**src/rtl/qoa_pkg.sv**
```systemverilog
// rtl/qoa_pkg.sv - shared encodings, dequantisation table and clamp for the QOA LMS decoder
package qoa_pkg;

  localparam int LMS_SHIFT = 13;

  typedef enum logic [1:0] {
    OP_LOAD_HIST = 2'b00,
    OP_LOAD_WGT  = 2'b01,
    OP_DECODE    = 2'b10,
    OP_RESET_CH  = 2'b11
  } op_e;

  typedef enum logic [2:0] {
    ST_IDLE,
    ST_PAY_HI,
    ST_PAY_LO,
    ST_DEC_PAY,
    ST_MAC,
    ST_UPDATE
  } state_e;

  function automatic logic [11:0] sf_tab(input logic [3:0] sf);
    case (sf)
      4'd0:    return 12'd1;
      4'd1:    return 12'd7;
      4'd2:    return 12'd21;
      4'd3:    return 12'd45;
      4'd4:    return 12'd84;
      4'd5:    return 12'd138;
      4'd6:    return 12'd211;
      4'd7:    return 12'd304;
      4'd8:    return 12'd421;
      4'd9:    return 12'd562;
      4'd10:   return 12'd731;
      4'd11:   return 12'd928;
      4'd12:   return 12'd1157;
      4'd13:   return 12'd1419;
      4'd14:   return 12'd1715;
      default: return 12'd2048;
    endcase
  endfunction

  // DEQ_TAB[sf][qr]: Q magnitudes held as quarters (0.75,2.5,4.5,7 -> 3,10,18,28); +2 then >>2 rounds half away
  function automatic logic signed [15:0] deq_tab(input logic [3:0] sf, input logic [2:0] qr);
    logic [4:0]  m;
    logic [15:0] mag;
    case (qr[2:1])
      2'd0:    m = 5'd3;
      2'd1:    m = 5'd10;
      2'd2:    m = 5'd18;
      default: m = 5'd28;
    endcase
    mag = 16'((17'(sf_tab(sf)) * 17'(m) + 17'd2) >> 2);
    return qr[0] ? -$signed(mag) : $signed(mag);
  endfunction

  function automatic logic signed [15:0] clamp16(input logic signed [47:0] v);
    if (v > 48'sd32767)       return 16'sh7fff;
    else if (v < -48'sd32768) return 16'sh8000;
    else                      return v[15:0];
  endfunction

endpackage

```
**src/rtl/qoa_sample_fifo.sv**
```systemverilog
// rtl/qoa_sample_fifo.sv - decoded sample FIFO holding {ch, sample} words
module qoa_sample_fifo #(
  parameter int DEPTH = 4,
  parameter int W     = 19,
  parameter int CNT_W = $clog2(DEPTH) + 1
) (
  input  logic             clk,
  input  logic             rst_n,
  input  logic             push,
  input  logic [W-1:0]     din,
  input  logic             pop,
  output logic [W-1:0]     dout,
  output logic             valid,
  output logic [CNT_W-1:0] count
);
  localparam int AW = $clog2(DEPTH);

  logic [W-1:0]     r_mem [DEPTH];
  logic [AW-1:0]    r_wr;
  logic [AW-1:0]    r_rd;
  logic [CNT_W-1:0] r_count;
  logic             w_push;
  logic             w_pop;

  assign w_pop  = pop && (r_count != '0);
  assign w_push = push && (r_count != CNT_W'(DEPTH));

  always_ff @(posedge clk or negedge rst_n) begin
    if (!rst_n) begin
      r_wr    <= '0;
      r_rd    <= '0;
      r_count <= '0;
    end else begin
      if (w_push) r_wr <= r_wr + AW'(1);
      if (w_pop)  r_rd <= r_rd + AW'(1);
      case ({w_push, w_pop})
        2'b10:   r_count <= r_count + CNT_W'(1);
        2'b01:   r_count <= r_count - CNT_W'(1);
        default: ;
      endcase
    end
  end

  always_ff @(posedge clk) begin
    if (w_push) r_mem[r_wr] <= din;
  end

  assign valid = (r_count != '0);
  assign dout  = valid ? r_mem[r_rd] : '0;
  assign count = r_count;

endmodule

```
**src/rtl/qoa_mc_lms_decoder.sv**
```systemverilog
// rtl/qoa_mc_lms_decoder.sv - multi-channel QOA LMS decoder with shared MAC and output FIFO
module qoa_mc_lms_decoder
  import qoa_pkg::*;
#(
  parameter int NUM_CH     = 2,
  parameter int LMS_LEN    = 4,
  parameter int FIFO_DEPTH = 4,
  parameter int ACC_W      = 36
) (
  input  logic        sys_clk,
  input  logic        sys_rst_n,
  input  logic        in_valid,
  input  logic [7:0]  in_byte,
  output logic        in_ready,
  output logic        out_valid,
  input  logic        out_ready,
  output logic [15:0] out_sample,
  output logic [2:0]  out_ch,
  output logic        busy,
  output logic        err
);
  localparam int CH_W  = (NUM_CH > 1) ? $clog2(NUM_CH) : 1;
  localparam int TAP_W = (LMS_LEN > 1) ? $clog2(LMS_LEN) : 1;
  localparam int CNT_W = $clog2(FIFO_DEPTH) + 1;
  localparam logic [3:0]       NUM_CH_L  = 4'(NUM_CH);
  localparam logic [3:0]       LMS_LEN_L = 4'(LMS_LEN);
  localparam logic [TAP_W-1:0] LAST_TAP  = TAP_W'(LMS_LEN - 1);

  state_e                  r_state;
  state_e                  w_state_nxt;
  logic signed [15:0]      r_hist [NUM_CH][LMS_LEN];
  logic signed [15:0]      r_wgt  [NUM_CH][LMS_LEN];
  logic signed [ACC_W-1:0] r_acc;
  logic [TAP_W-1:0]        r_tap;
  op_e                     r_op;
  logic [TAP_W-1:0]        r_idx;
  logic [2:0]              r_ch;
  logic                    r_bad;
  logic                    r_err;
  logic [7:0]              r_hi;
  logic signed [15:0]      r_deq;

  op_e                     w_hdr_op;
  logic                    w_hdr_bad;
  logic                    w_in_ready;
  logic                    w_accept;
  logic [CH_W-1:0]         w_ci;
  logic signed [31:0]      w_prod;
  logic signed [ACC_W-1:0] w_sum;
  logic signed [15:0]      w_sample;
  logic signed [15:0]      w_delta;
  logic                    w_push;
  logic                    w_fifo_valid;
  logic [CNT_W-1:0]        w_count;
  logic [18:0]             w_fifo_dout;

  assign w_hdr_op  = op_e'(in_byte[7:6]);
  assign w_hdr_bad = ({1'b0, in_byte[2:0]} >= NUM_CH_L) ||
                     (!in_byte[7] && ({1'b0, in_byte[5:3]} >= LMS_LEN_L));
  assign w_ci      = r_ch[CH_W-1:0];
  assign w_accept  = in_valid && w_in_ready;
  assign w_prod    = r_hist[w_ci][r_tap] * r_wgt[w_ci][r_tap];
  assign w_sum     = (r_acc >>> LMS_SHIFT) + ACC_W'(r_deq);
  assign w_sample  = clamp16(48'(w_sum));
  assign w_delta   = r_deq >>> 4;
  assign w_push    = (r_state == ST_UPDATE);

  always_ff @(posedge sys_clk or negedge sys_rst_n) begin
    if (!sys_rst_n) r_state <= ST_IDLE;
    else            r_state <= w_state_nxt;
  end

  always_comb begin
    w_state_nxt = r_state;
    w_in_ready  = 1'b0;
    case (r_state)
      ST_IDLE: begin
        w_in_ready = 1'b1;
        if (in_valid) begin
          case (w_hdr_op)
            OP_LOAD_HIST, OP_LOAD_WGT: w_state_nxt = ST_PAY_HI;
            OP_DECODE:                 w_state_nxt = ST_DEC_PAY;
            default:                   w_state_nxt = ST_IDLE;
          endcase
        end
      end
      ST_PAY_HI: begin
        w_in_ready = 1'b1;
        if (in_valid) w_state_nxt = ST_PAY_LO;
      end
      ST_PAY_LO: begin
        w_in_ready = 1'b1;
        if (in_valid) w_state_nxt = ST_IDLE;
      end
      // a pop in this same cycle is deliberately not credited as free space
      ST_DEC_PAY: begin
        w_in_ready = (w_count < CNT_W'(FIFO_DEPTH));
        if (in_valid && w_in_ready) w_state_nxt = r_bad ? ST_IDLE : ST_MAC;
      end
      ST_MAC:    if (r_tap == LAST_TAP) w_state_nxt = ST_UPDATE;
      ST_UPDATE: w_state_nxt = ST_IDLE;
      default:   w_state_nxt = ST_IDLE;
    endcase
  end

  always_ff @(posedge sys_clk or negedge sys_rst_n) begin
    if (!sys_rst_n) begin
      for (int c = 0; c < NUM_CH; c++) begin
        for (int t = 0; t < LMS_LEN; t++) begin
          r_hist[c][t] <= '0;
          r_wgt[c][t]  <= '0;
        end
      end
      r_acc <= '0;
      r_tap <= '0;
      r_op  <= OP_LOAD_HIST;
      r_idx <= '0;
      r_ch  <= '0;
      r_bad <= 1'b0;
      r_err <= 1'b0;
      r_hi  <= '0;
      r_deq <= '0;
    end else begin
      r_err <= 1'b0;
      case (r_state)
        ST_IDLE: if (in_valid) begin
          r_op  <= w_hdr_op;
          r_idx <= in_byte[3 +: TAP_W];
          r_ch  <= in_byte[2:0];
          r_bad <= w_hdr_bad;
          if (w_hdr_op == OP_RESET_CH) begin
            if (w_hdr_bad) r_err <= 1'b1;
            else begin
              for (int t = 0; t < LMS_LEN; t++) begin
                r_hist[in_byte[CH_W-1:0]][t] <= '0;
                r_wgt[in_byte[CH_W-1:0]][t]  <= '0;
              end
            end
          end
        end
        ST_PAY_HI: if (in_valid) r_hi <= in_byte;
        ST_PAY_LO: if (in_valid) begin
          if (r_bad)                      r_err <= 1'b1;
          else if (r_op == OP_LOAD_HIST)  r_hist[w_ci][r_idx] <= {r_hi, in_byte};
          else                            r_wgt[w_ci][r_idx]  <= {r_hi, in_byte};
        end
        ST_DEC_PAY: if (w_accept) begin
          r_err <= r_bad;
          r_deq <= deq_tab(in_byte[7:4], in_byte[3:1]);
          r_acc <= '0;
          r_tap <= '0;
        end
        ST_MAC: begin
          r_acc <= r_acc + ACC_W'(w_prod);
          r_tap <= r_tap + TAP_W'(1);
        end
        ST_UPDATE: begin
          for (int t = 0; t < LMS_LEN; t++)
            r_wgt[w_ci][t] <= r_wgt[w_ci][t] + (r_hist[w_ci][t][15] ? -w_delta : w_delta);
          for (int t = 0; t < LMS_LEN - 1; t++)
            r_hist[w_ci][t] <= r_hist[w_ci][t+1];
          r_hist[w_ci][LMS_LEN-1] <= w_sample;
        end
        default: ;
      endcase
    end
  end

  qoa_sample_fifo #(
    .DEPTH (FIFO_DEPTH),
    .W     (19),
    .CNT_W (CNT_W)
  ) u_fifo (
    .clk   (sys_clk),
    .rst_n (sys_rst_n),
    .push  (w_push),
    .din   ({r_ch, w_sample}),
    .pop   (out_ready),
    .dout  (w_fifo_dout),
    .valid (w_fifo_valid),
    .count (w_count)
  );

  assign in_ready   = w_in_ready;
  assign out_valid  = w_fifo_valid;
  assign out_sample = w_fifo_dout[15:0];
  assign out_ch     = w_fifo_dout[18:16];
  assign busy       = (r_state != ST_IDLE);
  assign err        = r_err;

endmodule

```
**config.mk**
```make
export PLATFORM = asap7
export DESIGN_NAME = qoa_mc_lms_decoder
export DESIGN_NICKNAME = d
export VERILOG_FILES = /design/src/rtl/qoa_pkg.sv /design/src/rtl/qoa_sample_fifo.sv /design/src/rtl/qoa_mc_lms_decoder.sv
export SDC_FILE = /design/constraint.sdc
export NUM_CORES = 2
export LEC_CHECK = 0
export ABC_AREA = 1
export BUFFER_PORTS_ARGS = -buffer_cell BUFx2_ASAP7_75t_R
export CAP_MARGIN = 20
export CELL_PAD_IN_SITES_DETAIL_PLACEMENT = 1
export CELL_PAD_IN_SITES_GLOBAL_PLACEMENT = 1
export CORE_MARGIN = 1.5
export CORE_UTILIZATION = 39
export CORNER = BC
export CTS_BUF_LIST = BUFx16f_ASAP7_75t_R
export CTS_CLUSTER_DIAMETER = 40
export DETAILED_ROUTE_END_ITERATION = 10
export PLACE_DENSITY_LB_ADDON = 0.1
export SETUP_SLACK_MARGIN = 40.0
export SYNTH_ARGS = -nofsm -noshare
export SYNTH_HDL_FRONTEND = slang
export SYNTH_SLANG_ARGS = --single-unit
```
**constraint.sdc**
```tcl
# times in ps, capacitances in fF
create_clock -name sys_clk -period 2630 [get_ports sys_clk]
set_input_delay 0 -clock sys_clk [delete_from_list [all_inputs] [get_ports sys_clk]]
set_output_delay 0 -clock sys_clk [all_outputs]
set_load 1 [all_outputs]
```
==> reports/results.tsv <==
stage	metric	value	unit
floorplan	floorplan die area	1840	um^2
timing	minimum period implied by the final worst setup slack	1104	ps
routing	length of routed M4 wiring	1830	um
final_layout	ratio of cells with drive above 1 in the final layout	20.8	%
clocking	clock latency reported for the late side of the worst-skew pair	74	ps
synth	most frequent cells after synthesis	INVx1_ASAP7_75t_R, AO21x1_ASAP7_75t_R, NOR2x1_ASAP7_75t_R, AND2x2_ASAP7_75t_R, NAND2x1_ASAP7_75t_R	
synth	proportion of synthesized chip area in sequential cells	24.1	%
floorplan	DIE WIDTH	42.9	um
routing	routed length on M2	8050	um
synth	count of mapped cells out of synthesis	5255	
floorplan	core outline area	1580	um^2
synth	synthesized area per cell	0.118	um^2
timing	Highest Clock Rate	0.906	GHz
status	violated checks	max-slew violations	
global_route	first-pass GRT wire length	29500	um
place	GPL Wtd Cong	0.609	
setup_path	Crit Path Max Fanout	74	
routing	via total after detailed routing	48246	
synth	cell type contributing the most total cell area after synthesis	DFFASRHQNx1_ASAP7_75t_R	
timing	slew at the pin closest to its max-slew limit	366	ps
synth	ys flop type	DFFASRHQNx1_ASAP7_75t_R	
synth	netlist area before placement	621	um^2
setup_path	Reg2Reg Depth	26	
clocking	H-tree Lvls	1	
setup_path	capture instance of the worst register-to-register path	r_acc[34]	
global_route	Congestion Overflow GR	0	
synth	most area-consuming cells after synthesis	DFFASRHQNx1_ASAP7_75t_R, FAx1_ASAP7_75t_R, AO21x1_ASAP7_75t_R	
synth	FFs w/ async S/R, synth	81.6	%
final_layout	fin util	40.7	%
routing	post-DR vias/cell	8.29	
clocking	cell at the root of the clock tree	BUFx16f_ASAP7_75t_R	
clocking	clock tree from TritonCTS	built	
routing	wire length on M3	10800	um
routing	DRC violations left	0	
routing	per-cell routed wire length	3.62	um
clocking	register clock-pin slew on the reported worst setup and hold paths	22	ps
routing	number of detailed-route iterations in the first pass	6	
final_layout	area delta synth->final	3.71	%
floorplan	Initial Utilization	39.2	%
final_layout	Post-layout nets	5769	
clocking	sink count of the clock tree	412	
clocking	number of hold buffers added after cts	47	
timing	Final Cycle Share	42.0	%
floorplan	Die H	42.9	um
clocking	number of setup buffers added after CTS	0	
global_route	vias in the first global route	43250	
synth	yosys synthesis warning count	1	
setup_path	Critical Path End Type	flop	
routing	final wirelength	21100	um
setup_path	type of element launching the critical path	flop	
clocking	number of buffers created by CTS	27	
floorplan	Ports	35	
clocking	Bufs on Longest Clock Path	3	
global_route	global-route usage over all layers	13.3	%
run	total of max-cap violations	0	
timing	Clock Skews	12.1	ps
synth	most frequent cell after synthesis	INVx1_ASAP7_75t_R	
synth	area share of the leading cell type in the synthesized netlist	20.5	%
synth	number of distinct library cell variants in the gate-level netlist after synthesis	45	
setup_path	arrival time worst endpoint	1160	ps
setup_path	required time reported for the critical path endpoint	2686	ps
timing	setup TNS	0	ps
setup_path	flop2flop setup slack	1526	ps
setup_path	worst reg2reg startpoint	r_ch[0]	
final_layout	final antenna diode count	0	
place	number of buffer cells added on primary ports	34	
setup_path	critical path class	flop to flop	
timing	number of max-slew violations in the final report	41	
synth	synthesized flop and latch total	412	
place	Detail Placement HPWL	15500	um
floorplan	Placement Rows	147	
timing	final hold viol count	0	
timing	relative slew slack	-14.5	%
min_path	min-delay worst type	input pin to asynchronous set/reset pin	
routing	Antenna Nets Post-Route	0	
timing	RSZ-0062 raised after global routing	false	
global_route	largest net degree at the start of global routing	117	
routing	violation count after the first detailed-routing iteration	1110	
timing	final number of setup-violating endpoints	0	
status	status	finished with violations	
==> logic make-up after synthesis <==
group | after synthesis | synth area share [%]
AND/OR/NAND/NOR | 1497 | 21.6
AO/OA/AOI/OAI | 1445 | 25.2
buffers and inverters | 1268 | 10.6
flip-flops | 412 | 24.1
adder cells (fa/ha/maj) | 340 | 11.0
XOR/XNOR | 292 | 7.56
other | 1 | 0.00705
==> final cells by class <==
| cell class | count | area (um^2) |
|---|---|---|
| Clock buffer | 27 | 8.66 |
| Inverter | 967 | 42.6 |
| Tie cell | 336 | 14.7 |
| Fill cell | 10324 | 938 |
| Timing Repair Buffer | 116 | 9.78 |
| Multi-Input combinational cell | 3574 | 406 |
| Sequential cell | 412 | 150 |
| Clock inverter | 20 | 2.00 |
| Tap cell | 368 | 10.7 |
==> state kept, by name (all words and copies together) (netlist names) <==
register	flops
r_op	2
u_fifo.r_mem	76
r_acc	36
u_fifo.count	3
r_wgt	128
err	1
r_deq	15
r_hist	128
r_bad	1
r_state	3
u_fifo.r_wr	2
r_idx	2
r_hi	8
r_tap	2
r_ch	3
u_fifo.r_rd	2
==> cells in the final DEF (no fill, tap or decap), drive strengths merged <==
cell type,n
INV,985
AO21,528
NOR2,486
AND2,399
NAND2,382
DFFASRHQN,336
TIEHI,336
FA,323
XOR2,255
AOI21,224
AO32,190
AND3,166
OAI21,149
BUF,143
OA21,115
OA211,84
AOI22,79
DFFHQN,76
XNOR2,37
OR2,33
AO221,32
OAI22,22
MAJ,17
NAND3,15
AO22,12
NOR3,7
OR4,4
AOI211,4
OR5,4
AOI221,4
OA22,2
CKINVDC,2
OR3,1
==> critical path, cell delays in order (launching register included) <==
cell and delay [ps]:
DFFASRHQNx1_ASAP7_75t_R 50, BUFx3_ASAP7_75t_R 50, BUFx6f_ASAP7_75t_R 53, NOR2x1_ASAP7_75t_R 26, NOR2x1_ASAP7_75t_R 31, INVx1_ASAP7_75t_R 42
AO22x1_ASAP7_75t_R 34, AO221x1_ASAP7_75t_R 23, BUFx3_ASAP7_75t_R 25, AND2x2_ASAP7_75t_R 39, XOR2x2_ASAP7_75t_R 28, XOR2x2_ASAP7_75t_R 34
INVx1_ASAP7_75t_R 18, OAI21x1_ASAP7_75t_R 41, FAx1_ASAP7_75t_R 149, FAx1_ASAP7_75t_R 86, FAx1_ASAP7_75t_R 44, INVx1_ASAP7_75t_R 16
FAx1_ASAP7_75t_R 50, XOR2x2_ASAP7_75t_R 32, AND2x2_ASAP7_75t_R 21, AND2x2_ASAP7_75t_R 19, AO32x1_ASAP7_75t_R 24, OR4x1_ASAP7_75t_R 29
AOI21x1_ASAP7_75t_R 13, OAI21x1_ASAP7_75t_R 9, OAI21x1_ASAP7_75t_R 13
==> per-layer routing <==
layer  vias to the layer above  part of all wire, %  global-route usage (%)
M1                       16204                    -                       -
M2                       29091                   38                    31.0
M3                        2720                   51                    28.9
M4                         227                  8.7                    2.91
M5                           4                  2.0                    1.68
M6                           0               0.0095                       0
M7                           -                    0                       0
==> per-stage QoR <==
step           instance area, um^2  setup WS [ps]  hold slack [ps]  cells
2_1_floorplan                  635           1754            -16.9   5590
3_3_place_gp                   629           1568             24.9   5725
3_5_place_dp                   629           1562             25.4   5726
4_1_cts                        644           1561             1.39   5820
5_1_grt                        644           1487             8.73   5820
6_report                       644           1526             6.13   5820
==> worst max-delay path by stage <==
stage	startpoint	end	slack, ps
floorplan	r_ch[0]	r_acc[34]	1754
global placement	r_ch[0]	r_acc[34]	1568
detailed placement	r_ch[0]	r_acc[34]	1562
CTS	r_ch[0]	r_acc[34]	1561
global route	r_ch[0]	r_acc[34]	1487
finish	r_ch[0]	r_acc[34]	1526
Power is left out: the tool's default activity adds up to more than one toggle a clock period on the data nets, which glitch-free logic cannot reach.
